This design was run with a modified .lib file in place of the original IHP SG13G2 PDK's. Gate delays, capacitances and power were changed (see the excerpt below), so these are not the results of the original IHP SG13G2. The PDK's .lef, .gds and wire RC files are unchanged.

[config.mk]
export PLATFORM = ihp-sg13g2
export DESIGN_NAME = ram_access_arbiter
export DESIGN_NICKNAME = d
export VERILOG_FILES = /design/src/rtl/ram_access_arbiter.sv
export SDC_FILE = /design/constraint.sdc
export NUM_CORES = 1
export LEC_CHECK = 0
export BUFFER_PORTS_ARGS = -buffer_cell sg13g2_buf_2
export CAP_MARGIN = 15
export CORE_MARGIN = 25
export CORE_UTILIZATION = 40
export CTS_CLUSTER_DIAMETER = 60
export DETAILED_ROUTE_END_ITERATION = 6
export LIB_FILES = /design/modified/sg13g2_stdcell_typ_1p20V_25C.lib
export PLACE_DENSITY_LB_ADDON = 0.05
export SYNTH_ARGS = -nofsm -noshare
export SYNTH_HDL_FRONTEND = slang
export SYNTH_SLANG_ARGS = --single-unit
export TNS_END_PERCENT = 20
[constraint.sdc]
create_clock -name clk -period 1.7 [get_ports clk]
set_clock_uncertainty 0.15 [all_clocks]
set_input_delay 0.085 -clock clk [delete_from_list [all_inputs] [get_ports clk]]
set_output_delay 0.085 -clock clk [all_outputs]
set_load 0.1 [all_outputs]
[src/rtl/ram_access_arbiter.sv]
// ram_access_arbiter
// Sequences every access to the 512x32 level-sensitive RAM and shares it
// between the instruction fetch port (f_*, read-only) and the load/store
// data port (d_*, read/write). The RAM address and write data are latched
// before any strobe rises and stay put until the next grant. The RAM
// therefore never sees a strobe while its address is moving.
//
// Optional feature macro: ARB_ROUND_ROBIN_EN
//   defined   -> on a tie, the port not granted last wins (d wins the first tie)
//   undefined -> fixed priority, d over f
//
// Ports
//   clk, clr             clock, synchronous active-high reset
//   f_req/f_addr         fetch request, held until f_ack
//   f_rdata/f_ack        last fetched word, one-cycle completion pulse
//   d_req/d_we/d_addr/d_wdata  data request (store when d_we=1), held until d_ack
//   d_rdata/d_ack        last loaded word, one-cycle completion pulse
//   ram_read/ram_write   RAM strobes, never both high
//   ram_address/ram_wdata  latched RAM address and write data
//   ram_rdata            RAM read data, only meaningful while ram_read is high
//   busy                 high whenever the sequencer is not idle
module ram_access_arbiter #(
    parameter int ADDR_W      = 9,
    parameter int DATA_W      = 32,
    parameter int WAIT_CYCLES = 1
) (
    input  logic              clk,
    input  logic              clr,
    input  logic              f_req,
    input  logic [ADDR_W-1:0] f_addr,
    output logic [DATA_W-1:0] f_rdata,
    output logic              f_ack,
    input  logic              d_req,
    input  logic              d_we,
    input  logic [ADDR_W-1:0] d_addr,
    input  logic [DATA_W-1:0] d_wdata,
    output logic [DATA_W-1:0] d_rdata,
    output logic              d_ack,
    output logic              ram_read,
    output logic              ram_write,
    output logic [ADDR_W-1:0] ram_address,
    output logic [DATA_W-1:0] ram_wdata,
    input  logic [DATA_W-1:0] ram_rdata,
    output logic              busy
);

    typedef enum logic [1:0] {IDLE, GRANT, ACCESS, DONE} state_t;

    // The counter only needs to hold WAIT_CYCLES-1.
    localparam int CNT_W = (WAIT_CYCLES > 1) ? $clog2(WAIT_CYCLES) : 1;

    state_t           state;
    state_t           next_state;
    logic [CNT_W-1:0] count;
    logic             owner_d;
    logic             we_q;
    logic             any_req;
    logic             grant_d;

`ifdef ARB_ROUND_ROBIN_EN
    logic             last_d;
`endif

    // Arbitration decision, only acted on in IDLE.
    always_comb begin
        any_req = f_req | d_req;
`ifdef ARB_ROUND_ROBIN_EN
        // On a tie, the port that did not win last time gets the RAM.
        grant_d = d_req & (~f_req | ~last_d);
`else
        grant_d = d_req;
`endif
    end

    // State register.
    always_ff @(posedge clk) begin
        if (clr) begin
            state <= IDLE;
        end else begin
            state <= next_state;
        end
    end

    // Next-state logic: IDLE -> GRANT -> ACCESS (WAIT_CYCLES) -> DONE -> IDLE.
    always_comb begin
        next_state = state;
        case (state)
            IDLE:    if (any_req) next_state = GRANT;
            GRANT:   next_state = ACCESS;
            ACCESS:  if (count == '0) next_state = DONE;
            DONE:    next_state = IDLE;
            default: next_state = IDLE;
        endcase
    end

    // Transaction latches, wait counter and read-data capture.
    // The fetch port has no write data, so a fetch grant leaves ram_wdata alone.
    always_ff @(posedge clk) begin
        if (clr) begin
            owner_d     <= 1'b0;
            we_q        <= 1'b0;
            count       <= '0;
            ram_address <= '0;
            ram_wdata   <= '0;
            f_rdata     <= '0;
            d_rdata     <= '0;
`ifdef ARB_ROUND_ROBIN_EN
            last_d      <= 1'b0;
`endif
        end else begin
            case (state)
                IDLE: begin
                    if (any_req) begin
                        owner_d     <= grant_d;
                        we_q        <= grant_d & d_we;
                        ram_address <= grant_d ? d_addr : f_addr;
                        if (grant_d) begin
                            ram_wdata <= d_wdata;
                        end
`ifdef ARB_ROUND_ROBIN_EN
                        last_d      <= grant_d;
`endif
                    end
                end
                GRANT: begin
                    count <= CNT_W'(WAIT_CYCLES - 1);
                end
                ACCESS: begin
                    if (count != '0) begin
                        count <= count - 1'b1;
                    end else if (!we_q) begin
                        // Last strobe cycle: RAM output has settled.
                        if (owner_d) begin
                            d_rdata <= ram_rdata;
                        end else begin
                            f_rdata <= ram_rdata;
                        end
                    end
                end
                default: begin
                end
            endcase
        end
    end

    // Outputs decoded from state; strobes only ever high in ACCESS.
    always_comb begin
        ram_read  = (state == ACCESS) & ~we_q;
        ram_write = (state == ACCESS) & we_q;
        f_ack     = (state == DONE) & ~owner_d;
        d_ack     = (state == DONE) & owner_d;
        busy      = (state != IDLE);
    end

endmodule

[ihp-sg13g2_excerpts/config.mk]
# From ihp-sg13g2/config.mk (excerpt)
# A value set with ?= is a default, which the design's own settings replace.
export DONT_USE_CELLS += \
sg13g2_lgcp_1 \
sg13g2_sighold \
sg13g2_slgcp_1 \
sg13g2_dfrbp_2
export MIN_ROUTING_LAYER    ?= Metal2
export MAX_ROUTING_LAYER    ?= Metal5
[ihp-sg13g2_excerpts/tech.lef]
# From ihp-sg13g2/lef/sg13g2_tech.lef (excerpt)
LAYER Metal2
  TYPE ROUTING ;
  DIRECTION VERTICAL ;
  PITCH 0.48 ;
  WIDTH 0.20 ;
END Metal2
LAYER Metal3
  TYPE ROUTING ;
  DIRECTION HORIZONTAL ;
  PITCH 0.42 ;
  WIDTH 0.20 ;
END Metal3
LAYER Metal4
  TYPE ROUTING ;
  DIRECTION VERTICAL ;
  PITCH 0.48 ;
  WIDTH 0.20 ;
END Metal4
LAYER Metal5
  TYPE ROUTING ;
  DIRECTION HORIZONTAL ;
  PITCH 0.42 ;
  WIDTH 0.20 ;
END Metal5
# From ihp-sg13g2/lef/sg13g2_stdcell.lef (excerpt)
SITE CoreSite
  CLASS CORE ;
  SIZE 0.48 BY 3.78 ;
END CoreSite
[ihp-sg13g2_excerpts/setRC.tcl]
# From ihp-sg13g2/setRC.tcl (excerpt)
# kohm/um and pF/um, for estimates until the routed wires are extracted.
set_layer_rc -layer Metal2 -resistance 2.53519E-03 -capacitance 1.69121E-04
set_layer_rc -layer Metal3 -resistance 1.54329E-03 -capacitance 1.82832E-04
set_layer_rc -layer Metal4 -resistance 6.31424E-04 -capacitance 1.66454E-04
set_layer_rc -layer Metal5 -resistance 6.84051E-04 -capacitance 8.57431E-05
set_wire_rc -signal -resistance 2.07259E-03 -capacitance 1.73072E-04
set_wire_rc -clock -resistance 2.48603E-03 -capacitance 1.44812E-04
[ihp-sg13g2_excerpts/modified/cells.lib]
/* modified .lib (not the original values) */
/* Excerpt of the modified library that the flow read. Cells: for some kinds of gate, the type with
   the most total area after synthesis of run 1. It also covers part of the worst setup path after
   synthesis of run 1. Some of that path's arcs have their delay table, with only the index points
   near the path's slews and loads. Further tables are examples, with their first few index points
   only. Everything else is left out. */
/* /design/modified/sg13g2_stdcell_typ_1p20V_25C.lib (modified) */
library (sg13g2_stdcell_typ_1p20V_25C) {
  delay_model : table_lookup;
  capacitive_load_unit (1,pf);
  leakage_power_unit : "1pW";
  time_unit : "1ns";
  voltage_unit : "1V";
  input_threshold_pct_fall : 50;
  input_threshold_pct_rise : 50;
  nom_voltage : 1.2;
  output_threshold_pct_fall : 50;
  output_threshold_pct_rise : 50;
  slew_lower_threshold_pct_fall : 20;
  slew_lower_threshold_pct_rise : 20;
  slew_upper_threshold_pct_fall : 80;
  slew_upper_threshold_pct_rise : 80;
  power_lut_template (POWER_7x7ds1) {
    variable_1 : input_transition_time;
    variable_2 : total_output_net_capacitance;
  }
  lu_table_template (TIMING_DELAY_7x7ds1) {
    variable_1 : input_net_transition;
    variable_2 : total_output_net_capacitance;
  }
  power_lut_template (passive_POWER_7x1ds1) {
    variable_1 : input_transition_time;
  }
  cell (sg13g2_a21oi_1) {
    area : 9.072;
    cell_leakage_power : 331.983;
    pin (Y) {
      direction : "output";
      function : "!((A1*A2)+B1)";
      timing () {
        related_pin : "A1";
        timing_sense : negative_unate;
        timing_type : combinational;
        cell_rise (TIMING_DELAY_7x7ds1) {
          index_1 ("0.0186, 0.0966");
          index_2 ("0.001, 0.0234");
          values ( \
            "0.0314298, 0.119731", \
            "0.048674, 0.141479" \
          );
        }
      }
    }
    pin (A1) {
      direction : "input";
      capacitance : 0.00313448;
    }
    pin (A2) {
      direction : "input";
      capacitance : 0.00317147;
    }
    pin (B1) {
      direction : "input";
      capacitance : 0.00299342;
    }
  }
  cell (sg13g2_and3_1) {
    area : 12.7008;
    cell_leakage_power : 283.058;
    pin (X) {
      direction : "output";
      function : "(A*B*C)";
      timing () {
        related_pin : "A";
        timing_sense : positive_unate;
        timing_type : combinational;
        cell_rise (TIMING_DELAY_7x7ds1) {
          index_1 ("0.0186, 0.0966");
          index_2 ("0.001, 0.0234, 0.039");
          values ( \
            "0.0602333, 0.11089, 0.140346", \
            "0.081539, 0.132538, 0.162186" \
          );
        }
      }
    }
    pin (A) {
      direction : "input";
      capacitance : 0.00352465;
    }
    pin (B) {
      direction : "input";
      capacitance : 0.00349503;
    }
    pin (C) {
      direction : "input";
      capacitance : 0.00350625;
    }
  }
  cell (sg13g2_buf_2) {
    area : 9.072;
    cell_leakage_power : 294.103;
    pin (X) {
      direction : "output";
      function : "A";
    }
    pin (A) {
      direction : "input";
      capacitance : 0.0038765;
    }
  }
  cell (sg13g2_buf_4) {
    area : 14.5152;
    pin (X) {
      direction : "output";
      function : "A";
      timing () {
        related_pin : "A";
        timing_sense : positive_unate;
        timing_type : combinational;
        cell_rise (TIMING_DELAY_7x7ds1) {
          index_1 ("0.0186, 0.0966");
          index_2 ("0.001, 0.0936");
          values ( \
            "0.0673196, 0.139148", \
            "0.106934, 0.179886" \
          );
        }
      }
    }
    pin (A) {
      direction : "input";
      capacitance : 0.00547918;
    }
  }
  cell (sg13g2_dfrbpq_1) {
    area : 48.9888;
    cell_leakage_power : 1281.4;
    pin (Q) {
      direction : "output";
      function : "IQ";
      timing () {
        related_pin : "CLK";
        timing_sense : non_unate;
        timing_type : rising_edge;
        cell_rise (TIMING_DELAY_7x7ds1) {
          index_1 ("0.0186, 0.0966");
          index_2 ("0.001, 0.0234");
          values ( \
            "0.10004, 0.141796", \
            "0.124085, 0.166209" \
          );
        }
      }
    }
    pin (CLK) {
      direction : "input";
      capacitance : 0.00337901;
      internal_power () {
        rise_power (passive_POWER_7x1ds1) {
          index_1 ("0.0186, 0.0966, 0.174");
          values ( \
            "0.0132562, 0.0127926, 0.0128243" \
          );
        }
      }
    }
    pin (D) {
      direction : "input";
      capacitance : 0.00173194;
    }
    pin (RESET_B) {
      direction : "input";
      capacitance : 0.00620573;
    }
    ff (IQ,IQN) {
      clear : "RESET_B'";
      clocked_on : "CLK";
      next_state : "D";
    }
  }
  cell (sg13g2_inv_4) {
    area : 10.8864;
    cell_leakage_power : 539.045;
    pin (Y) {
      direction : "output";
      function : "!(A)";
      timing () {
        related_pin : "A";
        timing_sense : negative_unate;
        timing_type : combinational;
        cell_rise (TIMING_DELAY_7x7ds1) {
          index_1 ("0.0186, 0.0966");
          index_2 ("0.001, 0.0936, 0.156");
          values ( \
            "0.0130338, 0.0658395, 0.0996965", \
            "0.0242315, 0.0989227, 0.13409" \
          );
        }
      }
    }
    pin (A) {
      direction : "input";
      capacitance : 0.0117822;
    }
  }
  cell (sg13g2_mux2_1) {
    area : 18.144;
    cell_leakage_power : 603.531;
    pin (X) {
      direction : "output";
      function : "(!S*A0)+(S*A1)";
      timing () {
        related_pin : "A0";
        timing_sense : positive_unate;
        timing_type : combinational;
        cell_rise (TIMING_DELAY_7x7ds1) {
          index_1 ("0.0186, 0.0966");
          index_2 ("0.001, 0.0234");
          values ( \
            "0.087094, 0.164946", \
            "0.126244, 0.204463" \
          );
        }
      }
      internal_power () {
        related_pin : "S";
        rise_power (POWER_7x7ds1) {
          index_1 ("0.0186, 0.0966, 0.174");
          index_2 ("0.001, 0.0234, 0.039");
          values ( \
            "0.00735218, 0.00766047, 0.00768274", \
            "0.0072782, 0.00757085, 0.00761816", \
            "0.00725293, 0.00748823, 0.00753813" \
          );
        }
      }
    }
    pin (A0) {
      direction : "input";
      capacitance : 0.00339227;
    }
    pin (A1) {
      direction : "input";
      capacitance : 0.00351922;
    }
    pin (S) {
      direction : "input";
      capacitance : 0.00616138;
    }
  }
  cell (sg13g2_nand2_1) {
    area : 7.2576;
    pin (Y) {
      direction : "output";
      function : "!(A*B)";
      timing () {
        related_pin : "B";
        timing_sense : negative_unate;
        timing_type : combinational;
        cell_fall (TIMING_DELAY_7x7ds1) {
          index_1 ("0.0186, 0.0966, 0.174");
          index_2 ("0.001, 0.0234");
          values ( \
            "0.0389176, 0.142274", \
            "0.0662608, 0.183217", \
            "0.082108, 0.217958" \
          );
        }
      }
    }
    pin (A) {
      direction : "input";
      capacitance : 0.00294365;
    }
    pin (B) {
      direction : "input";
      capacitance : 0.00303768;
    }
  }
  cell (sg13g2_nand3_1) {
    area : 9.072;
    cell_leakage_power : 134.265;
    pin (Y) {
      direction : "output";
      function : "!(A*B*C)";
    }
    pin (A) {
      direction : "input";
      capacitance : 0.00293737;
    }
    pin (B) {
      direction : "input";
      capacitance : 0.00306968;
    }
    pin (C) {
      direction : "input";
      capacitance : 0.00303875;
    }
  }
  cell (sg13g2_nor2_1) {
    area : 7.2576;
    pin (Y) {
      direction : "output";
      function : "!(A+B)";
      timing () {
        related_pin : "B";
        timing_sense : negative_unate;
        timing_type : combinational;
        cell_rise (TIMING_DELAY_7x7ds1) {
          index_1 ("0.0186, 0.0966");
          index_2 ("0.039, 0.0648, 0.108, 0.18");
          values ( \
            "0.208961, 0.329008, 0.530095, 0.864869", \
            "0.237639, 0.358148, 0.559573, 0.894734" \
          );
        }
      }
    }
    pin (A) {
      direction : "input";
      capacitance : 0.00434817;
    }
    pin (B) {
      direction : "input";
      capacitance : 0.00417426;
    }
  }
  cell (sg13g2_nor2b_1) {
    area : 9.072;
    cell_leakage_power : 197.992;
    pin (Y) {
      direction : "output";
      function : "!(A+!B_N)";
      internal_power () {
        related_pin : "B_N";
        rise_power (POWER_7x7ds1) {
          index_1 ("0.0186, 0.0966");
          index_2 ("0.001, 0.0234");
          values ( \
            "0.00353633, 0.00367189", \
            "0.00345558, 0.0036291" \
          );
        }
      }
    }
    pin (A) {
      direction : "input";
      capacitance : 0.00418058;
    }
    pin (B_N) {
      direction : "input";
      capacitance : 0.00324028;
    }
  }
  cell (sg13g2_o21ai_1) {
    area : 9.072;
    cell_leakage_power : 290.006;
    pin (Y) {
      direction : "output";
      function : "!((A1+A2)*B1)";
      timing () {
        related_pin : "A1";
        timing_sense : negative_unate;
        timing_type : combinational;
        cell_rise (TIMING_DELAY_7x7ds1) {
          index_1 ("0.0186, 0.0966");
          index_2 ("0.001, 0.0234, 0.039");
          values ( \
            "0.0608258, 0.203501, 0.301195", \
            "0.086767, 0.232989, 0.330942" \
          );
        }
      }
    }
    pin (A1) {
      direction : "input";
      capacitance : 0.00384357;
    }
    pin (A2) {
      direction : "input";
      capacitance : 0.00380828;
    }
    pin (B1) {
      direction : "input";
      capacitance : 0.00365898;
    }
  }
  cell (sg13g2_or2_1) {
    area : 9.072;
    cell_leakage_power : 276.897;
    pin (X) {
      direction : "output";
      function : "(A+B)";
      timing () {
        related_pin : "A";
        timing_sense : positive_unate;
        timing_type : combinational;
        cell_rise (TIMING_DELAY_7x7ds1) {
          index_1 ("0.0186, 0.0966");
          index_2 ("0.001, 0.0234, 0.039");
          values ( \
            "0.0653854, 0.141916, 0.192298", \
            "0.108495, 0.185632, 0.236076" \
          );
        }
      }
    }
    pin (A) {
      direction : "input";
      capacitance : 0.00246875;
    }
    pin (B) {
      direction : "input";
      capacitance : 0.00229712;
    }
  }
  cell (sg13g2_tiehi) {
    area : 7.2576;
    cell_leakage_power : 99.293;
    pin (L_HI) {
      direction : "output";
      function : "1";
    }
  }
  cell (sg13g2_xnor2_1) {
    area : 14.5152;
    cell_leakage_power : 510.29;
    pin (Y) {
      direction : "output";
      function : "!(A^B)";
      timing () {
        related_pin : "A";
        timing_sense : non_unate;
        timing_type : combinational;
        cell_rise (TIMING_DELAY_7x7ds1) {
          index_1 ("0.0186, 0.0966, 0.174");
          index_2 ("0.001, 0.0234, 0.039");
          values ( \
            "0.0402531, 0.137947, 0.204497", \
            "0.060634, 0.161751, 0.22857", \
            "0.0732949, 0.182312, 0.249708" \
          );
        }
      }
    }
    pin (A) {
      direction : "input";
      capacitance : 0.00708346;
    }
    pin (B) {
      direction : "input";
      capacitance : 0.00641127;
    }
  }
}
# results with the modified .lib
======== Yosys cells after proc, flatten, opt, wreduce, memory -nomap -nowiden ========
Cells that the tools add are included.
operators by class
  mux-type cells .......................... 6
  add/subtract/negate cells ............... 1
  eq/ne operators ......................... 5
  reduce and logical (&&, ||, !) cells .... 8
  bitwise logic cells ..................... 9
operator list
  kind                 count
  $mux 9               1
  $pmux 2 s4           1
  $reduce_and 4->1     2
  $and 1x1->1          5
  $eq 2x2->1 const B   2
  $mux 2               2
  $ne 2x2->1 const B   2
  $reduce_and 2->1     2
  $reduce_bool 2->1    2
  $not 1->1            3
  $reduce_and 3->1     1
  $eq 2x1->1 const B   1
  $logic_not 2->1      1
  $pmux 1 s2           1
  $mux 1               1
  $or 1x1->1           1
  $sub 1x1->1 const B  1
storage, ports and cells
  input port bits ......................... 87
  bits in registers ....................... 110
  output and inout bits ................... 110

======== Longest topological paths before layout ========
Gate-level depths: netlist of run 1.
  depth in word-level cells ............... 3
  depth in mapped cells ................... 7
  depth with buffers taken out ............ 4

======== Worst setup path after synthesis of run 1 ========
OpenSTA, ideal clock, no wires.
  path kind ............................... register to output
  start ................................... register state[1]
  end ..................................... output port f_ack
  data arrival time ....................... 0.770 ns
  stages on the path, launching flop included .. 4
  setup slack ............................. 0.695 ns
  required time ........................... 1.465 ns
  cells stage by stage .................... dfrbpq_1 > buf_4 > nand2_1 > nor2_1
on the way
  longest elaborated chain between the ends .. 2
ends and longest elaborated chain
  item                      line  text
  start: declaration        52    state_t state;
  start signal: assignment  80    state <= next_state;
  $eq 2x2->1                150   f_ack = (state == DONE) & ~owner_d;
  $and 1x1->1               150
  end: declaration          32    output logic f_ack,
No other way between the ends.

======== Worst setup path in the final report of run 1 ========
  start ................................... input port d_req
  end ..................................... register ram_address[8]
on the way
  longest elaborated chain between the ends .. 2
  elaborated cells between the ends (all ways) .. 3
  classes of those cells .................. mux (1); bitwise (1); reduce/logical (1)
ends and longest elaborated chain
  item                               line  text
  start: declaration                 33    input logic d_req,
  $or 1x1->1                         66    any_req = f_req | d_req;
  $reduce_and 2->1 (no source line)  --
  end signal: assignment             116   ram_address <= grant_d ? d_addr : f_addr;
  end: declaration                   41    output logic [ADDR_W-1:0] ram_address,
Parallel ways exist; a longest one is shown, timed or not.
A chain may end at the register's enable or synchronous reset.

======== Cells and area after synthesis of run 1, for the excerpt's cell types ========
cells by type
  cell type                     count  area of all instances (µm²)
  dfrbpq_1                      109    5339.8
  mux2_1                        73     1324.5
  nor2b_1                       96     870.9
  a21oi_1                       43     390.1
  nand3_1                       34     308.4
  o21ai_1                       34     308.4
  buf_2                         18     163.3
  buf_4                         7      101.6
  nor2_1                        6      43.5
  nand2_1                       3      21.8
  xnor2_1                       1      14.5
  and3_1                        1      12.7
  inv_4                         1      10.9
  or2_1                         1      9.1
  tiehi                         1      7.3
  types not in the excerpt (7)  42     446.3
  all cells                     470    9373.2

======== Worst setup path after synthesis of run 1, arc by arc ========
OpenSTA, ideal clock, no wires.
launch
  path kind ............................... register to output
  clock arrival at the launching flip-flop .. 0.0000 ns
arcs
  cell type  arc       edges         input transition (ns)  fanout  load capacitance (pF)  arc delay (ns)  output arrival (ns)
  dfrbpq_1   CLK to Q  rise to rise  0.0000                 1       0.0057                 0.1031          0.1031
  buf_4      A to X    rise to rise  0.0226                 9       0.0348                 0.0956          0.1986
  nand2_1    B to Y    rise to fall  0.0487                 1       0.0041                 0.0644          0.2630
  nor2_1     B to Y    fall to rise  0.0548                 1       0.1000                 0.5065          0.7695
at the end point
  data arrival time ....................... 0.7695 ns
  required time ........................... 1.4650 ns
  setup slack ............................. 0.6955 ns

# results with the modified .lib
==> impl_metrics.env, run 1 <==
export IMPL_die_y_um=203
export IMPL_synth_seq_cells=109
export IMPL_vdd_drop_max_mv=28.3
export IMPL_layout_commonest_cell="buf_2"
export IMPL_fillers=1159
export IMPL_num_rows=40
export IMPL_grt_pass1_vias=5015
export IMPL_nWellTaps=0
export IMPL_drive_above_1_share=0.246
export IMPL_antenna_found_initial=0
export IMPL_maxCapViolCount=0
export IMPL_reg2reg_setup_slack_ps=250
export IMPL_cts_tree="done"
export IMPL_critical_path_arrival_ps=1740
export IMPL_dp_hpwl_mm=18.4
export IMPL_max_slew_margin=0.892
export IMPL_synth_top_area_cell="dfrbpq_1"
export IMPL_grt_max_degree=17
export IMPL_via_per_inst=4.97
export IMPL_setup_violations=0
export IMPL_dr_total_vias=4543
export IMPL_antenna_cells=0
export IMPL_clk_pin_slew_ps=30
export IMPL_cp_max_fo=8
export IMPL_hold_path_class="reg2reg"
export IMPL_dpl_worst_slack_ps=487
export IMPL_synth_distinct_cells=22
export IMPL_p_total_mw=7.90
export IMPL_insertion_delay_ps=340
export IMPL_grt_overflow_total=0
export IMPL_r2r_end="ram_wdata[10]"
export IMPL_initial_core_util=0.406
export IMPL_place_gp_congestion=0.582
export IMPL_post_place_cells=791
export IMPL_yosysSeqAreaShare=0.570
export IMPL_hold_path_end="ram_address[0]"
export IMPL_clock_root_buffer="buf_8"
export IMPL_cts_sinks=109
export IMPL_routed_wl_mm=23.8
export IMPL_grt_util_all_layers=0.0768
export IMPL_worst_pin_slew_ps=270
export IMPL_synthFlopType="dfrbpq_1"
export IMPL_metal4WireLength_um=172
export IMPL_final_cell_mix="buf_2, dfrbpq_1, tiehi, dlygate4sd3_1, nor2b_1"
export IMPL_status="finished, violations left"
export IMPL_routed_wl_metal3_mm=10.2
export IMPL_setup_ws_ps=75.2
export IMPL_worstSetupStartpointType="input port"
export IMPL_min_from="ram_address[0]"
export IMPL_dr_pass1_iters=4
export IMPL_die_w_um=203
export IMPL_min_period_ps=1620
export IMPL_worstSetupEndpointType="flip-flop"
export IMPL_grt_pass1_wl_mm=35.7
export IMPL_max_clock_freq_mhz=615
export IMPL_power_leakage_nw=1180
export IMPL_die_area_um2=41200
export IMPL_io_buffers=196
export IMPL_area_growth_pct=53.2
export IMPL_tns_ps=0
export IMPL_hold_depth=2
export IMPL_synth_area_leaders="dfrbpq_1, mux2_1, nor2b_1, a21oi_1, nand3_1"
export IMPL_slew_violations=0
export IMPL_p_per_area_nw_per_um2=550
export IMPL_final_core_util=0.622
export IMPL_hold_viol=0
export IMPL_core_um2=23100
export IMPL_r2r_worst_path_cells=6
export IMPL_critical_path_required_ps=1810
export IMPL_synthCells=470
export IMPL_drv_fanout=1
export IMPL_syn_area_per_cell_um2=19.9
export IMPL_timing_rr_start="state[0]"
export IMPL_cts_path_max_buffers=2
export IMPL_final_antenna_net_count=0
export IMPL_final_cells=914
export IMPL_cts_setup_buffers=0
export IMPL_finalCritPeriodShare=0.956
export IMPL_syn_cell_area_um2=9370
export IMPL_drt_initial_drc_count=287
export IMPL_violations="fanout limit"
export IMPL_drc=0
export IMPL_critPathKind="in2reg"
export IMPL_cts_max_level=4
export IMPL_grt_setup_unrepaired="false"
export IMPL_yosysWarningCount=1
export IMPL_synth_top_area_frac=0.570
export IMPL_post_drt_wl_per_cell_um=26.0
export IMPL_fin_nets=1000
export IMPL_drt_metal2_wl_mm=13.4
export IMPL_cts_buffers=17
export IMPL_ios=197
kinds of logic (layout without fill, tap and decap cells):
| logic type | Yosys count | in the layout | share of synthesized area |
|---|---|---|---|
| other cells | 1 | 109 | 0.000774 |
| mux | 73 | 73 | 0.141 |
| buf+inv | 46 | 382 | 0.0552 |
| compound gates | 77 | 77 | 0.0745 |
| flops | 109 | 109 | 0.570 |
| xor+xnor | 1 | 1 | 0.00155 |
| simple gates | 163 | 163 | 0.157 |
area by class of cell:
class | instances | area (um^2) | area share
repair buffers | 360 | 3930 | 0.274
clock buffers | 20 | 771 | 0.0537
inverters | 2 | 16.3 | 0.00114
tie cells | 109 | 791 | 0.0551
flip-flops and latches | 109 | 5340 | 0.372
multi-input cells | 314 | 3510 | 0.245
through the flow:
stage | cell area, um^2 | hold WS (ps)
detailed placement | 11900 | 42.9
global route | 14400 | 63.7
finish | 14400 | 50.0
global placement | 11900 | 38.7
CTS | 14400 | 47.8
floorplan | 10200 | 22.9
critical path, stage by stage:
cell,delay [ps]
dlygate4sd3_1,340
buf_2,130
buf_1,130
mux2_1,200
dlygate4sd3_1,370
nor3_1,90
nor3_1,40
dlygate4sd3_1,350
how the worst max path moves through the flow:
| stage | from | to | slack [ps] | depth (start not counted) |
|---|---|---|---|---|
| final | d_req | ram_address[8] | 80 | 8 |
| after detailed placement | state[0] | ram_wdata[4] | 490 | 5 |
| after CTS | d_req | ram_address[8] | 90 | 8 |
| after floorplan | state[1] | f_ack | 700 | 3 |
| after global routing | d_req | ram_address[8] | 50 | 8 |
| after global placement | state[0] | ram_wdata[15] | 520 | 5 |
metal layers:
| layer | share of wire | track usage | vias to the layer above |
|---|---|---|---|
| Metal5 | 0 | 0 | - |
| Metal4 | 0.0072 | 0 | 0 |
| Metal3 | 0.43 | 0.120 | 40 |
| Metal2 | 0.56 | 0.195 | 2029 |
| Metal1 | - | - | 2474 |
power by group:
part | internal [mW] | switching (mW)
Sequential | 4.39 | 0.0652
Combinational | 0.403 | 0.863
Clock | 1.29 | 0.895
sequential cells by signal, indices dropped and copies added, names as in the netlist:
signal and cells:
owner_d 1, ram_address 9, state 2, d_rdata 32
we_q 1, f_rdata 32, ram_wdata 32
synthesized netlist by cell type, types with 3 or more instances:
| library cell | count |
|---|---|
| mux2_1 | 73 |
| nor3_1 | 19 |
| dfrbpq_1 | 109 |
| nand2_1 | 3 |
| nand3_1 | 34 |
| nor2_1 | 6 |
| buf_1 | 13 |
| a21oi_1 | 43 |
| nor2b_1 | 96 |
| o21ai_1 | 34 |
| buf_4 | 7 |
| buf_8 | 6 |
| buf_2 | 18 |
what timing repair did:
item                                    in CTS  in global routing
resized for setup                            0                  1
hold buffers                               103                  0
endpoints found under the setup margin       0                  1
endpoints found under the hold margin      108                  0
No activity file was read; power rests on OpenSTA's default activity.
==> run 2: changes to the inputs <==
--- a/config.mk
+++ b/config.mk
@@ -7,6 +7,8 @@
 export LEC_CHECK = 0
 export BUFFER_PORTS_ARGS = -buffer_cell sg13g2_buf_2
 export CAP_MARGIN = 15
+export CELL_PAD_IN_SITES_DETAIL_PLACEMENT = 0
+export CELL_PAD_IN_SITES_GLOBAL_PLACEMENT = 1
 export CORE_MARGIN = 25
 export CORE_UTILIZATION = 40
 export CTS_CLUSTER_DIAMETER = 60
# results with the modified .lib
==> run 2 against run 1 <==
  * The run still ends with fanout limit unresolved
  * Fmax up 5.6%
  * Final area unchanged
  * Sequential power about the same
  * Critical path type is now reg2reg
  * Highest routed layer unchanged
==> impl_metrics.env, run 2 (synthesis results as in run 1) <==
export IMPL_power_leakage_nw=1180
export IMPL_r2r_end="f_rdata[12]"
export IMPL_cts_sinks=109
export IMPL_via_per_inst=5.02
export IMPL_cts_setup_buffers=0
export IMPL_worstSetupEndpointType="flip-flop"
export IMPL_dr_total_vias=4607
export IMPL_hold_path_end="f_rdata[13]"
export IMPL_swShare=0.230
export IMPL_layout_commonest_cell="buf_2"
export IMPL_initial_core_util=0.406
export IMPL_critical_path_required_ps=1820
export IMPL_insertion_delay_ps=340
export IMPL_grt_util_all_layers=0.0782
export IMPL_hold_viol=0
export IMPL_status="finished, violations left"
export IMPL_vdd_drop_max_mv=5.58
export IMPL_min_period_ps=1540
export IMPL_ios=197
export IMPL_tns_ps=0
export IMPL_p_clk_frac=0.276
export IMPL_clock_root_buffer="buf_8"
export IMPL_p_seq_frac=0.564
export IMPL_post_drt_wl_per_cell_um=26.1
export IMPL_routed_wl_mm=23.9
export IMPL_hold_path_class="in2reg"
export IMPL_slew_violations=0
export IMPL_min_from="clr"
export IMPL_num_rows=40
export IMPL_grt_pass1_wl_mm=36.3
export IMPL_die_w_um=203
export IMPL_cts_buffers=17
export IMPL_finalCritPeriodShare=0.905
export IMPL_nWellTaps=0
export IMPL_area_growth_pct=53.2
export IMPL_fin_nets=1003
export IMPL_dr_pass1_iters=4
export IMPL_die_y_um=203
export IMPL_core_um2=23100
export IMPL_drt_initial_drc_count=218
export IMPL_setup_violations=0
export IMPL_grt_setup_unrepaired="false"
export IMPL_dp_hpwl_mm=18.4
export IMPL_routed_wl_metal3_mm=10.1
export IMPL_drive_above_1_share=0.239
export IMPL_violations="fanout limit"
export IMPL_metal4WireLength_um=473
export IMPL_place_gp_congestion=0.584
export IMPL_critPathKind="reg2reg"
export IMPL_hold_depth=4
export IMPL_r2r_worst_path_cells=6
export IMPL_reg2reg_setup_slack_ps=160
export IMPL_cts_max_level=4
export IMPL_clk_pin_slew_ps=30
export IMPL_grt_pass1_vias=5063
export IMPL_cts_path_max_buffers=2
export IMPL_dpl_worst_slack_ps=418
export IMPL_worst_pin_slew_ps=275
export IMPL_drv_fanout=1
export IMPL_cp_max_fo=8
export IMPL_drc=0
export IMPL_p_comb_frac=0.160
export IMPL_p_switching_mw=1.82
export IMPL_cts_tree="done"
export IMPL_top_regs="d_rdata x32, f_rdata x32, ram_wdata x32"
export IMPL_p_per_area_nw_per_um2=550
export IMPL_worstSetupStartpointType="flip-flop"
export IMPL_die_area_um2=41200
export IMPL_antenna_cells=0
export IMPL_max_clock_freq_mhz=650
export IMPL_antenna_found_initial=0
export IMPL_io_buffers=196
export IMPL_max_slew_margin=0.890
export IMPL_setup_ws_ps=161
export IMPL_final_antenna_net_count=0
export IMPL_critical_path_arrival_ps=1660
export IMPL_final_cell_mix="buf_2, dfrbpq_1, tiehi, dlygate4sd3_1, nor2b_1"
export IMPL_grt_overflow_total=0
export IMPL_timing_rr_start="state[0]"
export IMPL_drt_metal2_wl_mm=13.3
export IMPL_maxCapViolCount=0
export IMPL_p_int_mw=6.08
export IMPL_grt_max_degree=17
-- run 2: critical path, stage by stage (launching register included) --
cell and delay (ps):
dfrbpq_1 180, nor2_2 60, nand3b_1 50, buf_1 200
buf_1 220, mux2_1 230, dlygate4sd3_1 370
-- run 2: timing repair --
action / in CTS / in global routing
setup endpoints to repair: 0 / 1
hold buffers: 103 / 0
resized for setup: 0 / 1
hold endpoints to repair: 107 / 0
-- run 2: power groups by stage --
stage	logic, mW	clock network, mW	registers (mW)
after floorplan	0.413	0	4.93
after global placement	1.10	0	4.49
after detailed placement	1.11	0	4.50
after CTS	1.26	2.24	4.45
after global routing	1.34	2.32	4.47
final	1.26	2.18	4.45
-- run 2: cell type report --
| type | instances | area, um^2 |
|---|---|---|
| sequential | 109 | 5340 |
| timing repair buffer | 363 | 3930 |
| fill | 1168 | 8720 |
| clock buffer | 20 | 771 |
| tie | 109 | 791 |
| inverter | 2 | 16.3 |
| multi-input combinational | 314 | 3510 |
-- run 2: worst max-delay path by stage --
stage	slack [ps]	from	cells past startpoint	end
after global placement	450	state[0]	5	d_rdata[30]
after CTS	150	state[0]	6	ram_wdata[5]
after global routing	80	state[0]	6	f_rdata[12]
after floorplan	700	state[1]	3	f_ack
after detailed placement	420	state[0]	5	d_rdata[29]
final	160	state[0]	6	f_rdata[12]
-- run 2: per-layer routing --
| layer | share of wire | GRT usage |
|---|---|---|
| Metal5 | 0 | 0 |
| Metal4 | 0.020 | 0.00212 |
| Metal3 | 0.42 | 0.118 |
| Metal2 | 0.56 | 0.203 |
-- run 2: metrics by stage --
stage | util | instance area [um^2] | std cells | hold slack (ps) | power, mW
floorplan | - | 10200 | 578 | 22.9 | 5.35
global placement | 0.516 | 11900 | 794 | 39.8 | 5.60
detailed placement | 0.516 | 11900 | 794 | 42.8 | 5.61
CTS | 0.622 | 14400 | 917 | 13.5 | 7.95
global route | 0.622 | 14400 | 917 | 38.2 | 8.12
finish | 0.622 | 14400 | 917 | 29.4 | 7.90
==> run 3: changes to the inputs <==
--- a/config.mk
+++ b/config.mk
@@ -6,15 +6,17 @@
 export NUM_CORES = 1
 export LEC_CHECK = 0
 export BUFFER_PORTS_ARGS = -buffer_cell sg13g2_buf_2
-export CAP_MARGIN = 15
+export CAP_MARGIN = 10
 export CELL_PAD_IN_SITES_DETAIL_PLACEMENT = 0
 export CELL_PAD_IN_SITES_GLOBAL_PLACEMENT = 1
 export CORE_MARGIN = 25
 export CORE_UTILIZATION = 40
+export CTS_BUF_LIST = sg13g2_buf_8
 export CTS_CLUSTER_DIAMETER = 60
 export DETAILED_ROUTE_END_ITERATION = 6
 export LIB_FILES = /design/modified/sg13g2_stdcell_typ_1p20V_25C.lib
 export PLACE_DENSITY_LB_ADDON = 0.05
+export SETUP_SLACK_MARGIN = 0.3
 export SYNTH_ARGS = -nofsm -noshare
 export SYNTH_HDL_FRONTEND = slang
 export SYNTH_SLANG_ARGS = --single-unit
# results with the modified .lib
==> run 3 against run 2 <==
  * The run still ends with fanout limit unresolved
  * Setup slack improved by 260 ps
  * Total power decreased by 11%
  * Sequential cell count unchanged
  * Non-clock buffer count decreased by 19
  * Count of clock-buffer cells in the layout decreased by 3
  * Global-route usage decreased by 0.18 points
  * Wire length decreased by 2.4%
  * Final area decreased by 4.6%
  * Via count decreased by 2.6%
  * Core utilization decreased by 2.9 points
  * Register-to-register slack improved by 270 ps
==> impl_metrics.env, run 3 (synthesis results as in run 1) <==
export IMPL_post_drt_wl_per_cell_um=26.0
export IMPL_die_y_um=203
export IMPL_critPathSlowestCell="buf_2"
export IMPL_crit_buf_inv=3
export IMPL_grt_setup_unrepaired="false"
export IMPL_slew_violations=0
export IMPL_grt_overflow_total=0
export IMPL_dr_total_vias=4485
export IMPL_final_cell_mix="buf_2, dfrbpq_1, tiehi, nor2b_1, dlygate4sd3_1"
export IMPL_power_leakage_nw=1220
export IMPL_hold_ws_ps=40.7
export IMPL_cpPeakStageDelay_ps=260
export IMPL_vdd_drop_max_mv=4.94
export IMPL_critical_path_arrival_ps=1050
export IMPL_r2r_worst_path_cells=6
export IMPL_die_area_um2=41200
export IMPL_dr_pass1_iters=4
export IMPL_maxCapViolCount=0
export IMPL_clock_root_buffer="buf_8"
export IMPL_top_regs="d_rdata x32, f_rdata x32, ram_wdata x32"
export IMPL_r2r_end="ram_address[4]"
export IMPL_area_growth_pct=46.1
export IMPL_status="finished, violations left"
export IMPL_cts_path_max_buffers=2
export IMPL_nWellTaps=0
export IMPL_max_slew_margin=0.890
export IMPL_hold_depth=4
export IMPL_drc=0
export IMPL_dp_hpwl_mm=18.4
export IMPL_critPathKind="reg2out"
export IMPL_hold_path_end="ram_address[8]"
export IMPL_grt_pass1_vias=4962
export IMPL_min_period_ps=1280
export IMPL_io_buffers=196
export IMPL_cts_setup_buffers=0
export IMPL_grt_max_degree=17
export IMPL_crit_chain="nor2_2 -> inv_4 -> buf_1 -> buf_2"
export IMPL_antenna_cells=0
export IMPL_hold_path_class="in2reg"
export IMPL_layout_commonest_cell="buf_2"
export IMPL_worst_pin_slew_ps=275
export IMPL_grt_util_all_layers=0.0764
export IMPL_grt_pass1_wl_mm=35.4
export IMPL_critical_path_required_ps=1460
export IMPL_cts_buffers=17
export IMPL_crit_family="buffers and inverters"
export IMPL_drt_initial_drc_count=197
export IMPL_hold_viol=0
export IMPL_setup_violations=0
export IMPL_cts_tree="done"
export IMPL_place_gp_congestion=0.584
export IMPL_routed_wl_mm=23.3
export IMPL_clk_pin_slew_ps=40
export IMPL_insertion_delay_ps=260
export IMPL_tns_ps=0
export IMPL_core_um2=23100
export IMPL_drv_fanout=1
export IMPL_cts_sinks=109
export IMPL_final_antenna_net_count=0
export IMPL_p_total_mw=7.06
export IMPL_fillers=1224
export IMPL_min_from="d_req"
export IMPL_final_core_util=0.593
export IMPL_cts_max_level=4
export IMPL_initial_core_util=0.406
export IMPL_num_rows=40
export IMPL_violations="fanout limit"
export IMPL_finalCritPeriodShare=0.754
export IMPL_reg2reg_setup_slack_ps=430
export IMPL_drive_above_1_share=0.244
export IMPL_timing_rr_start="state[0]"
export IMPL_ios=197
export IMPL_max_clock_freq_mhz=780
export IMPL_antenna_found_initial=0
export IMPL_p_per_area_nw_per_um2=515
export IMPL_worstSetupEndpointType="primary output"
export IMPL_die_w_um=203
export IMPL_worstSetupStartpointType="flip-flop"
export IMPL_fin_nets=984
export IMPL_cp_max_fo=8
export IMPL_via_per_inst=4.99
[run 3: cell count changes in the layout (fill, tap and decap cells not counted), sizes merged]
cell and delta:
inv +3, buf -3, dlygate4sd3 -19
[run 3: layout make-up]
class / instances / area (um^2) / share of cell area
Sequential cell: 109 / 5340 / 0.390
Timing Repair Buffer: 344 / 3620 / 0.264
Multi-Input combinational cell: 314 / 3510 / 0.256
Tie cell: 109 / 791 / 0.0578
Clock buffer: 17 / 401 / 0.0293
Clock inverter: 3 / 16.3 / 0.00119
Inverter: 2 / 16.3 / 0.00119
[run 3: tightest hold or removal path, delay by kind of cell]
| family | cells | cell delay (ps) |
|---|---|---|
| buffers and inverters | 1 | 100 |
| and+or+nand+nor | 3 | 230 |
[run 3: report_power, final]
group / internal (mW) / switching [mW] / total, mW
clock: 0.655 / 0.722 / 1.38
combinational: 0.371 / 0.854 / 1.23
sequential: 4.39 / 0.0639 / 4.45
total: 5.41 / 1.64 / 7.06
[run 3: how the worst max path moves through the flow]
stage,from,to,cells past startpoint
after floorplan,state[1],f_ack,3
after global placement,state[0],d_rdata[30],5
after detailed placement,state[0],d_rdata[29],5
after CTS,state[0],busy,4
after global routing,state[0],busy,4
final,state[0],busy,4
[run 3: stage by stage]
stage	instance area (um^2)	cells	worst slack [ps]
after CTS	13700	898	385
after detailed placement	11900	794	418
after global routing	13700	898	303
after global placement	11900	794	447
final	13700	898	419
after floorplan	10200	578	695
[run 3: layer usage]
metal,GRT usage,vias up,part of all wire,routed length (um)
Metal1,-,2447,-,-
Metal2,0.193,1983,0.55,12900
Metal3,0.117,55,0.43,9980
Metal4,0.00350,0,0.021,480
Metal5,0,-,0,0
[run 3: timing repair]
action | CTS | global route
hold endpoints to repair | 106 | 0
gates resized for setup | 1 | 0
endpoints found under the setup margin | 1 | 0
hold buffers | 84 | 0
